`config.mk`:
```
export PLATFORM = asap7
export DESIGN_NAME = ctrl_pc_sequencer
export DESIGN_NICKNAME = d
export VERILOG_FILES = /design/src/rtl/ctrl_pc_sequencer.sv
export SDC_FILE = /design/constraint.sdc
export NUM_CORES = 1
export LEC_CHECK = 0
export BUFFER_PORTS_ARGS = -buffer_cell BUFx2_ASAP7_75t_R
export CAP_MARGIN = 20
export CORE_ASPECT_RATIO = 1.1
export CORE_UTILIZATION = 53
export CORNER = TC
export DETAILED_ROUTE_END_ITERATION = 7
export PLACE_DENSITY = 0.75
export SLEW_MARGIN = 20
export SYNTH_ARGS = -nofsm -noshare
export SYNTH_HDL_FRONTEND = slang
export SYNTH_SLANG_ARGS = --single-unit
```
`constraint.sdc`:
```
# times in ps, capacitances in fF
create_clock -name clk -period 260 [get_ports clk]
set_clock_uncertainty 15 [all_clocks]
set_input_delay 13 -clock clk [delete_from_list [all_inputs] [get_ports clk]]
set_output_delay 13 -clock clk [all_outputs]
set_load 5 [all_outputs]
```
`src/rtl/ctrl_pc_sequencer.sv`:
```
// Fetch-side program counter sequencer: stall/halt holds, EX-stage redirects,
// a hardware return-address stack and a fixed-length flush after each redirect.
module ctrl_pc_sequencer #(
  parameter int PROG_CTR_WID = 10,
  parameter int RS_DEPTH     = 4,
  parameter int FLUSH_CYC    = 2
) (
  input  logic                          clk,
  input  logic                          reset,
  input  logic                          stall_ID,
  input  logic                          halt_ID,
  input  logic                          resume,
  input  logic                          branch_taken_EX,
  input  logic                          call_EX,
  input  logic                          ret_EX,
  input  logic [PROG_CTR_WID-1:0]       nxt_prog_ctr_EX,
  input  logic [PROG_CTR_WID-1:0]       ret_addr_EX,
  output logic [PROG_CTR_WID-1:0]       prog_ctr,
  output logic                          fetch_en,
  output logic                          flush_pipe,
  output logic                          halted,
  output logic [$clog2(RS_DEPTH+1)-1:0] rs_count,
  output logic                          rs_overflow,
  output logic                          rs_underflow
);

  localparam int CW = $clog2(RS_DEPTH + 1);
  localparam int AW = $clog2(RS_DEPTH);
  localparam int FW = (FLUSH_CYC > 1) ? $clog2(FLUSH_CYC) : 1;
  localparam logic [PROG_CTR_WID-1:0] PC_ONE = PROG_CTR_WID'(1);

  typedef enum logic [1:0] {
    ST_RUN,
    ST_FLUSH,
    ST_HALT
  } state_t;

  state_t                  state_reg, state_next;
  logic [PROG_CTR_WID-1:0] pc_reg, pc_next;
  logic                    fetch_reg, fetch_next;
  logic                    flush_reg, flush_next;
  logic                    halted_reg, halted_next;
  logic [FW-1:0]           cnt_reg, cnt_next;
  logic [CW-1:0]           count_reg, count_next;
  logic                    ovf_reg, ovf_next;
  logic                    unf_reg, unf_next;

  logic [PROG_CTR_WID-1:0] stack_reg [RS_DEPTH];
  logic                    push_en;
  logic [AW-1:0]           push_idx;
  logic [AW-1:0]           top_idx;
  logic [PROG_CTR_WID-1:0] top_addr;

  // Entry count is a power of two, so a full stack's count truncates to index 0.
  assign push_idx = AW'(count_reg);
  assign top_idx  = AW'(count_reg) - AW'(1);
  assign top_addr = stack_reg[top_idx];

  always_comb begin
    state_next  = state_reg;
    pc_next     = pc_reg;
    fetch_next  = fetch_reg;
    flush_next  = flush_reg;
    halted_next = halted_reg;
    cnt_next    = cnt_reg;
    count_next  = count_reg;
    ovf_next    = ovf_reg;
    unf_next    = unf_reg;
    push_en     = 1'b0;

    case (state_reg)
      ST_RUN: begin
        if (ret_EX || call_EX || branch_taken_EX) begin
          state_next = ST_FLUSH;
          flush_next = 1'b1;
          fetch_next = 1'b1;
          cnt_next   = FW'(FLUSH_CYC - 1);
          pc_next    = nxt_prog_ctr_EX;
          if (ret_EX) begin
            if (count_reg != '0) begin
              pc_next    = top_addr;
              count_next = count_reg - CW'(1);
            end else begin
              // Returning with nothing to return to: park at 0 and stop.
              pc_next     = '0;
              unf_next    = 1'b1;
              state_next  = ST_HALT;
              flush_next  = 1'b0;
              fetch_next  = 1'b0;
              halted_next = 1'b1;
            end
          end else if (call_EX) begin
            if (count_reg < CW'(RS_DEPTH)) begin
              push_en    = 1'b1;
              count_next = count_reg + CW'(1);
            end else begin
              ovf_next = 1'b1;
            end
          end
        end else if (halt_ID) begin
          state_next  = ST_HALT;
          fetch_next  = 1'b0;
          halted_next = 1'b1;
        end else if (stall_ID) begin
          fetch_next = 1'b0;
        end else begin
          // Advance only past an address that was actually fetched.
          if (fetch_reg) begin
            pc_next = pc_reg + PC_ONE;
          end
          fetch_next = 1'b1;
        end
      end

      ST_FLUSH: begin
        pc_next    = pc_reg + PC_ONE;
        fetch_next = 1'b1;
        if (cnt_reg == '0) begin
          state_next = ST_RUN;
          flush_next = 1'b0;
        end else begin
          cnt_next = cnt_reg - FW'(1);
        end
      end

      ST_HALT: begin
        if (resume) begin
          state_next  = ST_RUN;
          fetch_next  = 1'b1;
          halted_next = 1'b0;
        end
      end

      default: begin
        state_next = ST_RUN;
      end
    endcase
  end

  always_ff @(posedge clk or posedge reset) begin
    if (reset) begin
      state_reg  <= ST_RUN;
      pc_reg     <= '0;
      fetch_reg  <= 1'b0;
      flush_reg  <= 1'b0;
      halted_reg <= 1'b0;
      cnt_reg    <= '0;
      count_reg  <= '0;
      ovf_reg    <= 1'b0;
      unf_reg    <= 1'b0;
    end else begin
      state_reg  <= state_next;
      pc_reg     <= pc_next;
      fetch_reg  <= fetch_next;
      flush_reg  <= flush_next;
      halted_reg <= halted_next;
      cnt_reg    <= cnt_next;
      count_reg  <= count_next;
      ovf_reg    <= ovf_next;
      unf_reg    <= unf_next;
    end
  end

  // Stack contents are never cleared; only the count defines validity.
  always_ff @(posedge clk) begin
    if (push_en) begin
      stack_reg[push_idx] <= ret_addr_EX;
    end
  end

  assign prog_ctr     = pc_reg;
  assign fetch_en     = fetch_reg;
  assign flush_pipe   = flush_reg;
  assign halted       = halted_reg;
  assign rs_count     = count_reg;
  assign rs_overflow  = ovf_reg;
  assign rs_underflow = unf_reg;

endmodule

```
==> impl_metrics.env, run 1 <==
export IMPL_outcome="finished, violations left"
export IMPL_violations="setup timing"
export IMPL_grt_pass1_vias=3623
export IMPL_cp_num_cells=6
export IMPL_final_core_util=0.7503
export IMPL_rows=36
export IMPL_synth_cell_types=31
export IMPL_yosysMostFrequentCell="NAND2x1"
export IMPL_rsz0062_at_grt="yes"
export IMPL_yosysTopAreaCellShare=0.2487
export IMPL_yosys_area_top_type="DFFHQNx1"
export IMPL_final_nets=558
export IMPL_vias=3914
export IMPL_leakage_nw=57.75
export IMPL_reg2regPathDepth=6
export IMPL_worstPathCellList="BUFx3, BUFx6f, OR5x1, BUFx6f, NAND2x2, OA21x2"
export IMPL_synth_top_flop_cell="DFFHQNx1"
export IMPL_finalNonFillerCells=607
export IMPL_grt_pass1_wl_mm=1.603
export IMPL_drv_slew=0
export IMPL_hold_class="in2reg"
export IMPL_coreArea_um2=86.61
export IMPL_drc=0
export IMPL_vdd_drop_max_uv=7645
export IMPL_netlist_instances=362
export IMPL_final_area_um2=64.98
export IMPL_synth_comb_area_leader="compound AO/OA/AOI/OAI gates"
export IMPL_path_max_fanout=12
export IMPL_post_route_min_period_ps=275.4
export IMPL_hold_violations=0
export IMPL_maxSlewHeadroom=0.4075
export IMPL_ys_warn_count=1
export IMPL_grt_max_degree=26
export IMPL_synthXorXnorAreaFrac=0.01368
export IMPL_wl_mm=1.021
export IMPL_tightest_slew_ps=189.6
export IMPL_critPathRequiredTime_ps=294
export IMPL_crit_family="buffers and inverters"
export IMPL_root_buffer="BUFx2"
export IMPL_setup_violations_final=37
export IMPL_dpl_cell_area_um2=55.29
export IMPL_dieWidth_um=10.97
export IMPL_fin_crit_sh=1.059
export IMPL_cts_max_path_buffers=2
export IMPL_crit_top_cell="BUFx6f"
export IMPL_total_power_mw=1.830
export IMPL_cts_sinks=61
export IMPL_drive_gt1_frac=0.5308
export IMPL_clock_fmax_mhz=3631
export IMPL_cts_buffers=9
export IMPL_synth_seq_cells=61
export IMPL_place_congestion=0.5627
export IMPL_fin_ws_ps=-15.44
export IMPL_antennaDiodeCount=0
export IMPL_synth_simple_area_share=0.2014
export IMPL_synth_compound_area_frac=0.2829
export IMPL_syn_area_um2=46.90
export IMPL_ios=46
export IMPL_slowest_delay_ps=70
export IMPL_drtIter0Drc=75
export IMPL_tritoncts="built"
export IMPL_power_density_nw_per_um2=28160
export IMPL_ant_nets=0
export IMPL_endpoint_kind="flop"
export IMPL_track_usage=0.09409
export IMPL_path_clk_slew_ps=30
export IMPL_crit_buf_inv=3
export IMPL_hold_path_cell_count=5
export IMPL_fillers=432
export IMPL_first_pass_iters=4
export IMPL_maxCapViolCount=0
export IMPL_crit_type="reg2reg"
export IMPL_slowest_stage="DFFASRHQNx1"
export IMPL_io_buffers=45
export IMPL_cp_arrival_ps=309
export IMPL_ys_seq_area_frac=0.4184
export IMPL_synth_common_cells="NAND2x1 (51), OA21x2 (42), DFFHQNx1 (40), INVx1 (40), AO21x1 (34)"
export IMPL_cp_start_kind="flop"
export IMPL_vias_per_cell=6.448
export IMPL_cts_htree_levels=3
export IMPL_synthToLayoutAreaGrowth_pct=38.54
export IMPL_die_h_um=11.87
export IMPL_dpl_cell_count=514
export IMPL_start_util=0.5416
export IMPL_syn_avg_cell_area_um2=0.1296
export IMPL_insertion_delay_ps=62
export IMPL_die_area_um2=130.2
export IMPL_post_dp_hpwl_um=662.6
export IMPL_synthAdderAreaFrac=0
export IMPL_synth_area_top_cells="DFFHQNx1 (25%), DFFASRHQNx1 (17%), NAND2x1 (9.5%)"
export IMPL_wl_per_cell_um=1.682
export IMPL_largest_reg_flops=40
export IMPL_async_flop_share=0.3443
export IMPL_grt_ovfl_total=0
## repair_timing
item / CTS / global route
setup buffers: 4 / 13
pin swaps: 7 / 17
hold buffers: 54 / 1
endpoints found under the setup margin: 34 / 45
hold endpoints to repair: 73 / 1
gates resized for setup: 9 / 35
gates cloned: 1 / 4
## cells in the final DEF (no fill, tap or decap), types with 12 or more instances in the layout
cell type and count:
BUFx6f 16, TIEHIx1 21, DFFASRHQNx1 21, DFFHQNx1 40, INVx1 38, OA21x2 43, OA211x2 21, NAND2x2 12
AO21x1 33, NAND2x1 39, BUFx2 109, BUFx3 42
## tightest hold or removal path, cell delays in order
cell     delay [ps]
BUFx2            17
NOR3x1           16
BUFx3            24
OAI21x1          10
OA21x2           16
## report_power, final
part	total, mW	internal [mW]	switching, mW	leakage (nW)
Combinational	1.01	0.570	0.443	43.2
Sequential	0.615	0.503	0.112	12.6
Clock	0.202	0.100	0.102	1.94
## area by class of cell
class | instances | area (um^2) | area share
Clock buffer | 14 | 1.502 | 0.02311
Clock inverter | 2 | 0.1458 | 0.002244
Inverter | 41 | 1.895 | 0.02917
Multi-Input combinational cell | 235 | 24.73 | 0.3805
Sequential cell | 61 | 19.62 | 0.3020
Tap cell | 72 | 2.100 | 0.03231
Tie cell | 21 | 0.9185 | 0.01414
Timing Repair Buffer | 161 | 14.07 | 0.2165
## kinds of logic (layout without fill, tap and decap cells)
family | count (synthesis) | after routing
XOR/XNOR | 4 | 4
AND/OR/NAND/NOR | 105 | 105
AO/OA/AOI/OAI | 125 | 126
other | 1 | 21
buffers and inverters | 66 | 218
flip-flops | 61 | 61
## stage by stage
step	hold slack, ps	setup TNS (ps)	setup slack (ps)
4_1_cts	0.8216	-104.0	-8.333
5_1_grt	0.2524	-527.5	-17.71
3_3_place_gp	27.92	-50.72	-8.027
3_5_place_dp	28.38	-101.2	-14.63
6_report	2.527	-357.1	-15.44
2_1_floorplan	6.199	-46.63	-15.99
## final timing paths
kind,to,start,slack (ps)
max in group asynchronous,rs_overflow,reset,180
hold / removal,cnt_reg,branch_taken_EX,3
setup / recovery,stack_reg[3][9],rs_count[1],-15
setup reg to reg,stack_reg[3][9],rs_count[1],-15
hold reg to reg,prog_ctr[9],prog_ctr[9],48
min in group asynchronous,prog_ctr[3],reset,10
## routing by layer
metal  GRT usage  up-vias  part of all wire  wire length, um
M2        0.2010     2135              0.37              376
M1             -     1546                 -                -
M6             0        0                 0                0
M5       0.02994        0             0.028               29
M3        0.2028      196              0.53              537
M7             0        -                 0                0
M4       0.02212       37             0.075               77
No activity file was read; power rests on OpenSTA's default activity.
==> inputs of run 2 (changes only) <==
Settings changed: BUFFER_PORTS_ARGS -buffer_cell BUFx2_ASAP7_75t_R to -buffer_cell BUFx3_ASAP7_75t_R.
==> run 2 against run 1 <==
The flow still finishes with violations (setup timing); routed wire length increased by 4.7%; flip-flop and latch count unchanged; die area unchanged; hold slack improved by 1.1 ps; non-clock buffer count increased by 1; sequential power decreased by 1%; utilization increased by 0.52 points; global-route usage increased by 0.23 points; cell area increased by 0.70%.
==> impl_metrics.env, run 2 (synthesis gave the netlist of run 1 again) <==
export IMPL_antennaDiodeCount=0
export IMPL_layout_common_cells="BUFx3 (79), BUFx2 (73), NAND2x1 (45)"
export IMPL_insertion_delay_ps=64
export IMPL_holdWs_ps=3.615
export IMPL_p_switching_mw=0.6609
export IMPL_track_usage=0.09637
export IMPL_rows=36
export IMPL_cp_start_kind="flop"
export IMPL_vdd_drop_max_uv=7425
export IMPL_combPwrFrac=0.544
export IMPL_drive_gt1_frac=0.5112
export IMPL_grt_ovfl_total=0
export IMPL_hold_path_cell_count=5
export IMPL_critPathRequiredTime_ps=297
export IMPL_violations="setup timing"
export IMPL_r2r_start="rs_count[1]"
export IMPL_total_power_mw=1.871
export IMPL_layout_commonest_cell="BUFx3"
export IMPL_ant_nets=0
export IMPL_routed_top_layer="M5"
export IMPL_endpoint_kind="flop"
export IMPL_start_util=0.5416
export IMPL_p_seq_frac=0.326
export IMPL_path_clk_slew_ps=38
export IMPL_clock_fmax_mhz=3676
export IMPL_ios=46
export IMPL_tightest_slew_ps=188.5
export IMPL_grt_pass1_wl_mm=1.623
export IMPL_tns_ps=-247.5
export IMPL_first_pass_iters=4
export IMPL_swShare=0.3532
export IMPL_vias=3926
export IMPL_drc=0
export IMPL_power_internal_mw=1.210
export IMPL_maxSlewHeadroom=0.4110
export IMPL_path_max_fanout=5
export IMPL_outcome="finished, violations left"
export IMPL_min_delay_start="ret_addr_EX[6]"
export IMPL_largest_reg_flops=40
export IMPL_final_nets=559
export IMPL_wl_m2_um=388
export IMPL_rrSetupSlack_ps=-12
export IMPL_hold_class="in2reg"
export IMPL_fin_crit_sh=1.046
export IMPL_vias_per_cell=6.457
export IMPL_cp_arrival_ps=309
export IMPL_die_area_um2=130.2
export IMPL_wl_mm=1.069
export IMPL_cts_max_path_buffers=2
export IMPL_leakage_nw=58.66
export IMPL_root_buffer="BUFx2"
export IMPL_drtIter0Drc=94
export IMPL_fin_ws_ps=-12.04
export IMPL_dieWidth_um=10.97
export IMPL_maxCapViolCount=0
export IMPL_die_h_um=11.87
export IMPL_cts_htree_levels=3
export IMPL_wl_m3_um=558
export IMPL_clock_power_share=0.131
export IMPL_m4WireLength_um=94
export IMPL_post_dp_hpwl_um=655.7
export IMPL_crit_type="reg2reg"
export IMPL_cts_sinks=61
export IMPL_tritoncts="built"
export IMPL_place_congestion=0.5404
export IMPL_wl_per_cell_um=1.758
export IMPL_grt_max_degree=22
export IMPL_reg2regPathDepth=6
export IMPL_post_route_min_period_ps=272.0
export IMPL_rr_endpoint="stack_reg[3][6]"
export IMPL_rsz0062_at_grt="yes"
export IMPL_io_buffers=45
export IMPL_drv_slew=0
export IMPL_synthToLayoutAreaGrowth_pct=39.51
export IMPL_setup_violations_final=34
export IMPL_hold_violations=0
export IMPL_grt_pass1_vias=3525
export IMPL_power_density_nw_per_um2=28590
export IMPL_coreArea_um2=86.61
export IMPL_min_to="stack_reg[2][6]"
export IMPL_cts_buffers=9
==> run 2: final cells by class <==
| cell class | instances | area (um^2) |
|---|---|---|
| sequential | 61 | 19.62 |
| tap | 72 | 2.100 |
| tie | 21 | 0.9185 |
| clock buffer | 13 | 1.808 |
| inverter | 41 | 1.910 |
| multi-input combinational | 235 | 24.17 |
| clock inverter | 3 | 0.2479 |
| timing repair buffer | 162 | 14.65 |
| fill | 417 | 21.17 |
==> run 2: critical path, cell delays in order, from the launching register on <==
cell and delay, ps:
DFFASRHQNx1 66, BUFx6f 27, BUFx12f 20, OR5x1 62
BUFx6f 32, NAND2x2 14, OA21x2 22
==> run 2: layer usage <==
| layer | GRT usage | vias to the layer above |
|---|---|---|
| M4 | 0.02611 | 39 |
| M5 | 0.02441 | 0 |
| M1 | - | 1548 |
| M7 | 0 | - |
| M6 | 0 | 0 |
| M3 | 0.2072 | 247 |
| M2 | 0.2088 | 2092 |
==> run 2: how the worst max path moves through the flow <==
stage / start / to / slack (ps) / depth (start not counted)
6_report: rs_count[1] / stack_reg[3][6] / -12 / 6
5_1_grt: state_reg[0] / stack_reg[3][1] / -18 / 6
4_1_cts: prog_ctr[3] / prog_ctr[7] / -9 / 5
3_5_place_dp: rs_count[1] / stack_reg[1][6] / -10 / 6
3_3_place_gp: rs_count[1] / stack_reg[1][3] / -4 / 6
2_1_floorplan: prog_ctr[3] / prog_ctr[7] / -16 / 6
==> run 2: power groups by stage <==
stage	clock, mW	combinational [mW]	sequential (mW)
after floorplan	0	0.711	0.604
final	0.244	1.02	0.609
after global placement	0	0.867	0.616
after global routing	0.255	1.05	0.617
after detailed placement	0	0.873	0.618
after CTS	0.245	0.964	0.605
==> run 2: stage by stage <==
step / util / cell area [um^2] / setup WS (ps) / instances
after floorplan: - / 48.14 / -15.99 / 382
after global placement: 0.6389 / 55.33 / -4.396 / 509
after detailed placement: 0.6389 / 55.33 / -9.942 / 509
after CTS: 0.7311 / 63.32 / -9.382 / 593
after global routing: 0.7556 / 65.44 / -17.60 / 608
final: 0.7556 / 65.44 / -12.04 / 608
==> run 2: what timing repair did <==
item / in CTS / in global routing
pin swaps: 6 / 14
hold endpoints to repair: 76 / 4
setup endpoints to repair: 37 / 47
setup buffers: 6 / 8
cloned: 4 / 3
gates resized for setup: 23 / 18
hold buffers: 58 / 4
==> inputs of run 3 (changes only) <==
Settings changed: CORE_ASPECT_RATIO 1.1 to 0.6, SLEW_MARGIN 20 to default.
==> run 3 against run 2 <==
The flow still finishes with violations (setup timing); count of clock-buffer cells in the layout increased by 3; utilization decreased by 1.1 points; die area increased by 0.91%; cell area decreased by 3.3%; maximum frequency increased by 2.3%; non-clock buffer count decreased by 10; sequential share of layout area increased by 1.0 points; global-route usage decreased by 0.27 points; routed wire length decreased by 1.8%; worst setup slack improved by 6.0 ps; flip-flop and latch count unchanged; sequential power about the same.
==> impl_metrics.env, run 3 (synthesis gave the netlist of run 1 again) <==
export IMPL_final_core_util=0.7450
export IMPL_die_area_um2=131.3
export IMPL_ant_nets=0
export IMPL_layout_common_cells="BUFx3 (82), BUFx2 (59), NAND2x1 (51)"
export IMPL_multi_input_area_um2=23.87
export IMPL_slowest_delay_ps=64
export IMPL_start_util=0.5524
export IMPL_cts_htree_levels=3
export IMPL_wl_m2_um=418
export IMPL_wl_mm=1.050
export IMPL_clock_fmax_mhz=3759
export IMPL_cp_arrival_ps=309
export IMPL_place_congestion=0.5339
export IMPL_post_route_min_period_ps=266.0
export IMPL_slowest_stage="DFFASRHQNx1"
export IMPL_io_buffers=45
export IMPL_die_h_um=9.286
export IMPL_violations="setup timing"
export IMPL_power_density_nw_per_um2=28870
export IMPL_dieWidth_um=14.14
export IMPL_register_area_um2=19.62
export IMPL_ios=46
export IMPL_crit_type="reg2reg"
export IMPL_wl_per_cell_um=1.813
export IMPL_vdd_drop_max_uv=7176
export IMPL_post_dp_hpwl_um=679.9
export IMPL_layout_commonest_cell="BUFx3"
export IMPL_outcome="finished, violations left"
export IMPL_hold_class="in2reg"
export IMPL_fillers=431
export IMPL_rsz0062_at_grt="yes"
export IMPL_drv_slew=0
export IMPL_hold_violations=0
export IMPL_vias=3947
export IMPL_coreArea_um2=84.91
export IMPL_maxSlewHeadroom=0.3939
export IMPL_grt_pass1_wl_mm=1.570
export IMPL_fin_crit_sh=1.023
export IMPL_grt_ovfl_total=0
export IMPL_fin_ws_ps=-6.041
export IMPL_root_buffer="BUFx4"
export IMPL_path_clk_slew_ps=20
export IMPL_insertion_delay_ps=63
export IMPL_worstPathCellList="OR5x1, OR3x1, OR2x2, AO32x1, OA21x2"
export IMPL_tns_ps=-22.40
export IMPL_endpoint_kind="flop"
export IMPL_tightest_slew_ps=193.9
export IMPL_largest_reg_flops=40
export IMPL_cts_max_path_buffers=2
export IMPL_path_max_fanout=4
export IMPL_grt_pass1_vias=3506
export IMPL_holdWs_ps=1.536
export IMPL_drtIter0Drc=74
export IMPL_cp_start_kind="flop"
export IMPL_drc=0
export IMPL_first_pass_iters=3
export IMPL_rows=26
export IMPL_synthToLayoutAreaGrowth_pct=34.88
export IMPL_critPathRequiredTime_ps=303
export IMPL_setup_violations_final=9
export IMPL_track_usage=0.09363
export IMPL_m4WireLength_um=131
export IMPL_wl_m3_um=471
export IMPL_tritoncts="built"
export IMPL_cts_sinks=61
export IMPL_final_nets=550
export IMPL_drive_gt1_frac=0.4896
export IMPL_total_power_mw=1.826
export IMPL_maxCapViolCount=0
export IMPL_vias_per_cell=6.817
export IMPL_antennaDiodeCount=0
export IMPL_cts_buffers=9
export IMPL_grt_max_degree=33
export IMPL_leakage_nw=56.61
## run 3: changes by cell type in the layout (fill, tap and decap cells not counted), moves of 3 or more
| cell | previous run | this run |
|---|---|---|
| NAND2x2 | 6 | 0 |
| BUFx10 | 1 | 4 |
| BUFx2 | 73 | 59 |
| BUFx4 | 0 | 9 |
| BUFx3 | 79 | 82 |
| BUFx6f | 18 | 10 |
| NAND2x1 | 45 | 51 |
| BUFx4f | 0 | 3 |
## run 3: metal layers
metal | GRT usage | vias up | share of wire
M7 | 0 | - | 0
M6 | 0 | 0 | 0
M5 | 0.02632 | 0 | 0.028
M4 | 0.03903 | 38 | 0.12
M3 | 0.1701 | 230 | 0.45
M2 | 0.2251 | 2147 | 0.40
M1 | - | 1532 | -
## run 3: area by class of cell
type,instances,area share
Clock buffer,16,0.03595
Inverter,41,0.02973
Tap cell,52,0.02397
Timing Repair Buffer,152,0.2083
Tie cell,21,0.01452
Multi-Input combinational cell,236,0.3773
Sequential cell,61,0.3102
## run 3: what timing repair did
item / in CTS / in global routing
setup buffers: 4 / 4
gates cloned: 0 / 6
pin swaps: 4 / 6
endpoints found under the hold margin: 74 / 1
resized for setup: 3 / 16
setup endpoints to repair: 21 / 42
hold buffers: 55 / 1
## run 3: worst paths after layout
check                      slack, ps  depth (start not counted)            start          end
hold / removal                     2                          5  branch_taken_EX      cnt_reg
min in group asynchronous          9                          4            reset  prog_ctr[8]
max in group asynchronous        180                          4            reset  rs_count[1]
hold reg to reg                   50                          1      prog_ctr[9]  prog_ctr[9]
setup / recovery                  -6                          5      prog_ctr[0]  prog_ctr[6]
setup reg to reg                  -6                          5      prog_ctr[0]  prog_ctr[6]
## run 3: report_power, final
group / switching [mW] / internal (mW) / leakage (nW) / total [mW]
combinational: 0.426 / 0.525 / 40.9 / 0.951
clock: 0.103 / 0.166 / 3.05 / 0.268
sequential: 0.103 / 0.504 / 12.6 / 0.607
## run 3: worst max-delay path, delay by kind of cell, from the launching register on
kind            cells  cell delay, ps
simple gates        3             129
compound gates      2              54
flops               1              64
## run 3: metrics by stage
step	worst slack [ps]	instances	area, um^2
2_1_floorplan	-15.99	382	48.14
3_3_place_gp	-1.160	494	55.13
5_1_grt	-6.977	579	63.26
6_report	-6.041	579	63.26
4_1_cts	-3.437	569	61.80
3_5_place_dp	-4.685	494	55.13
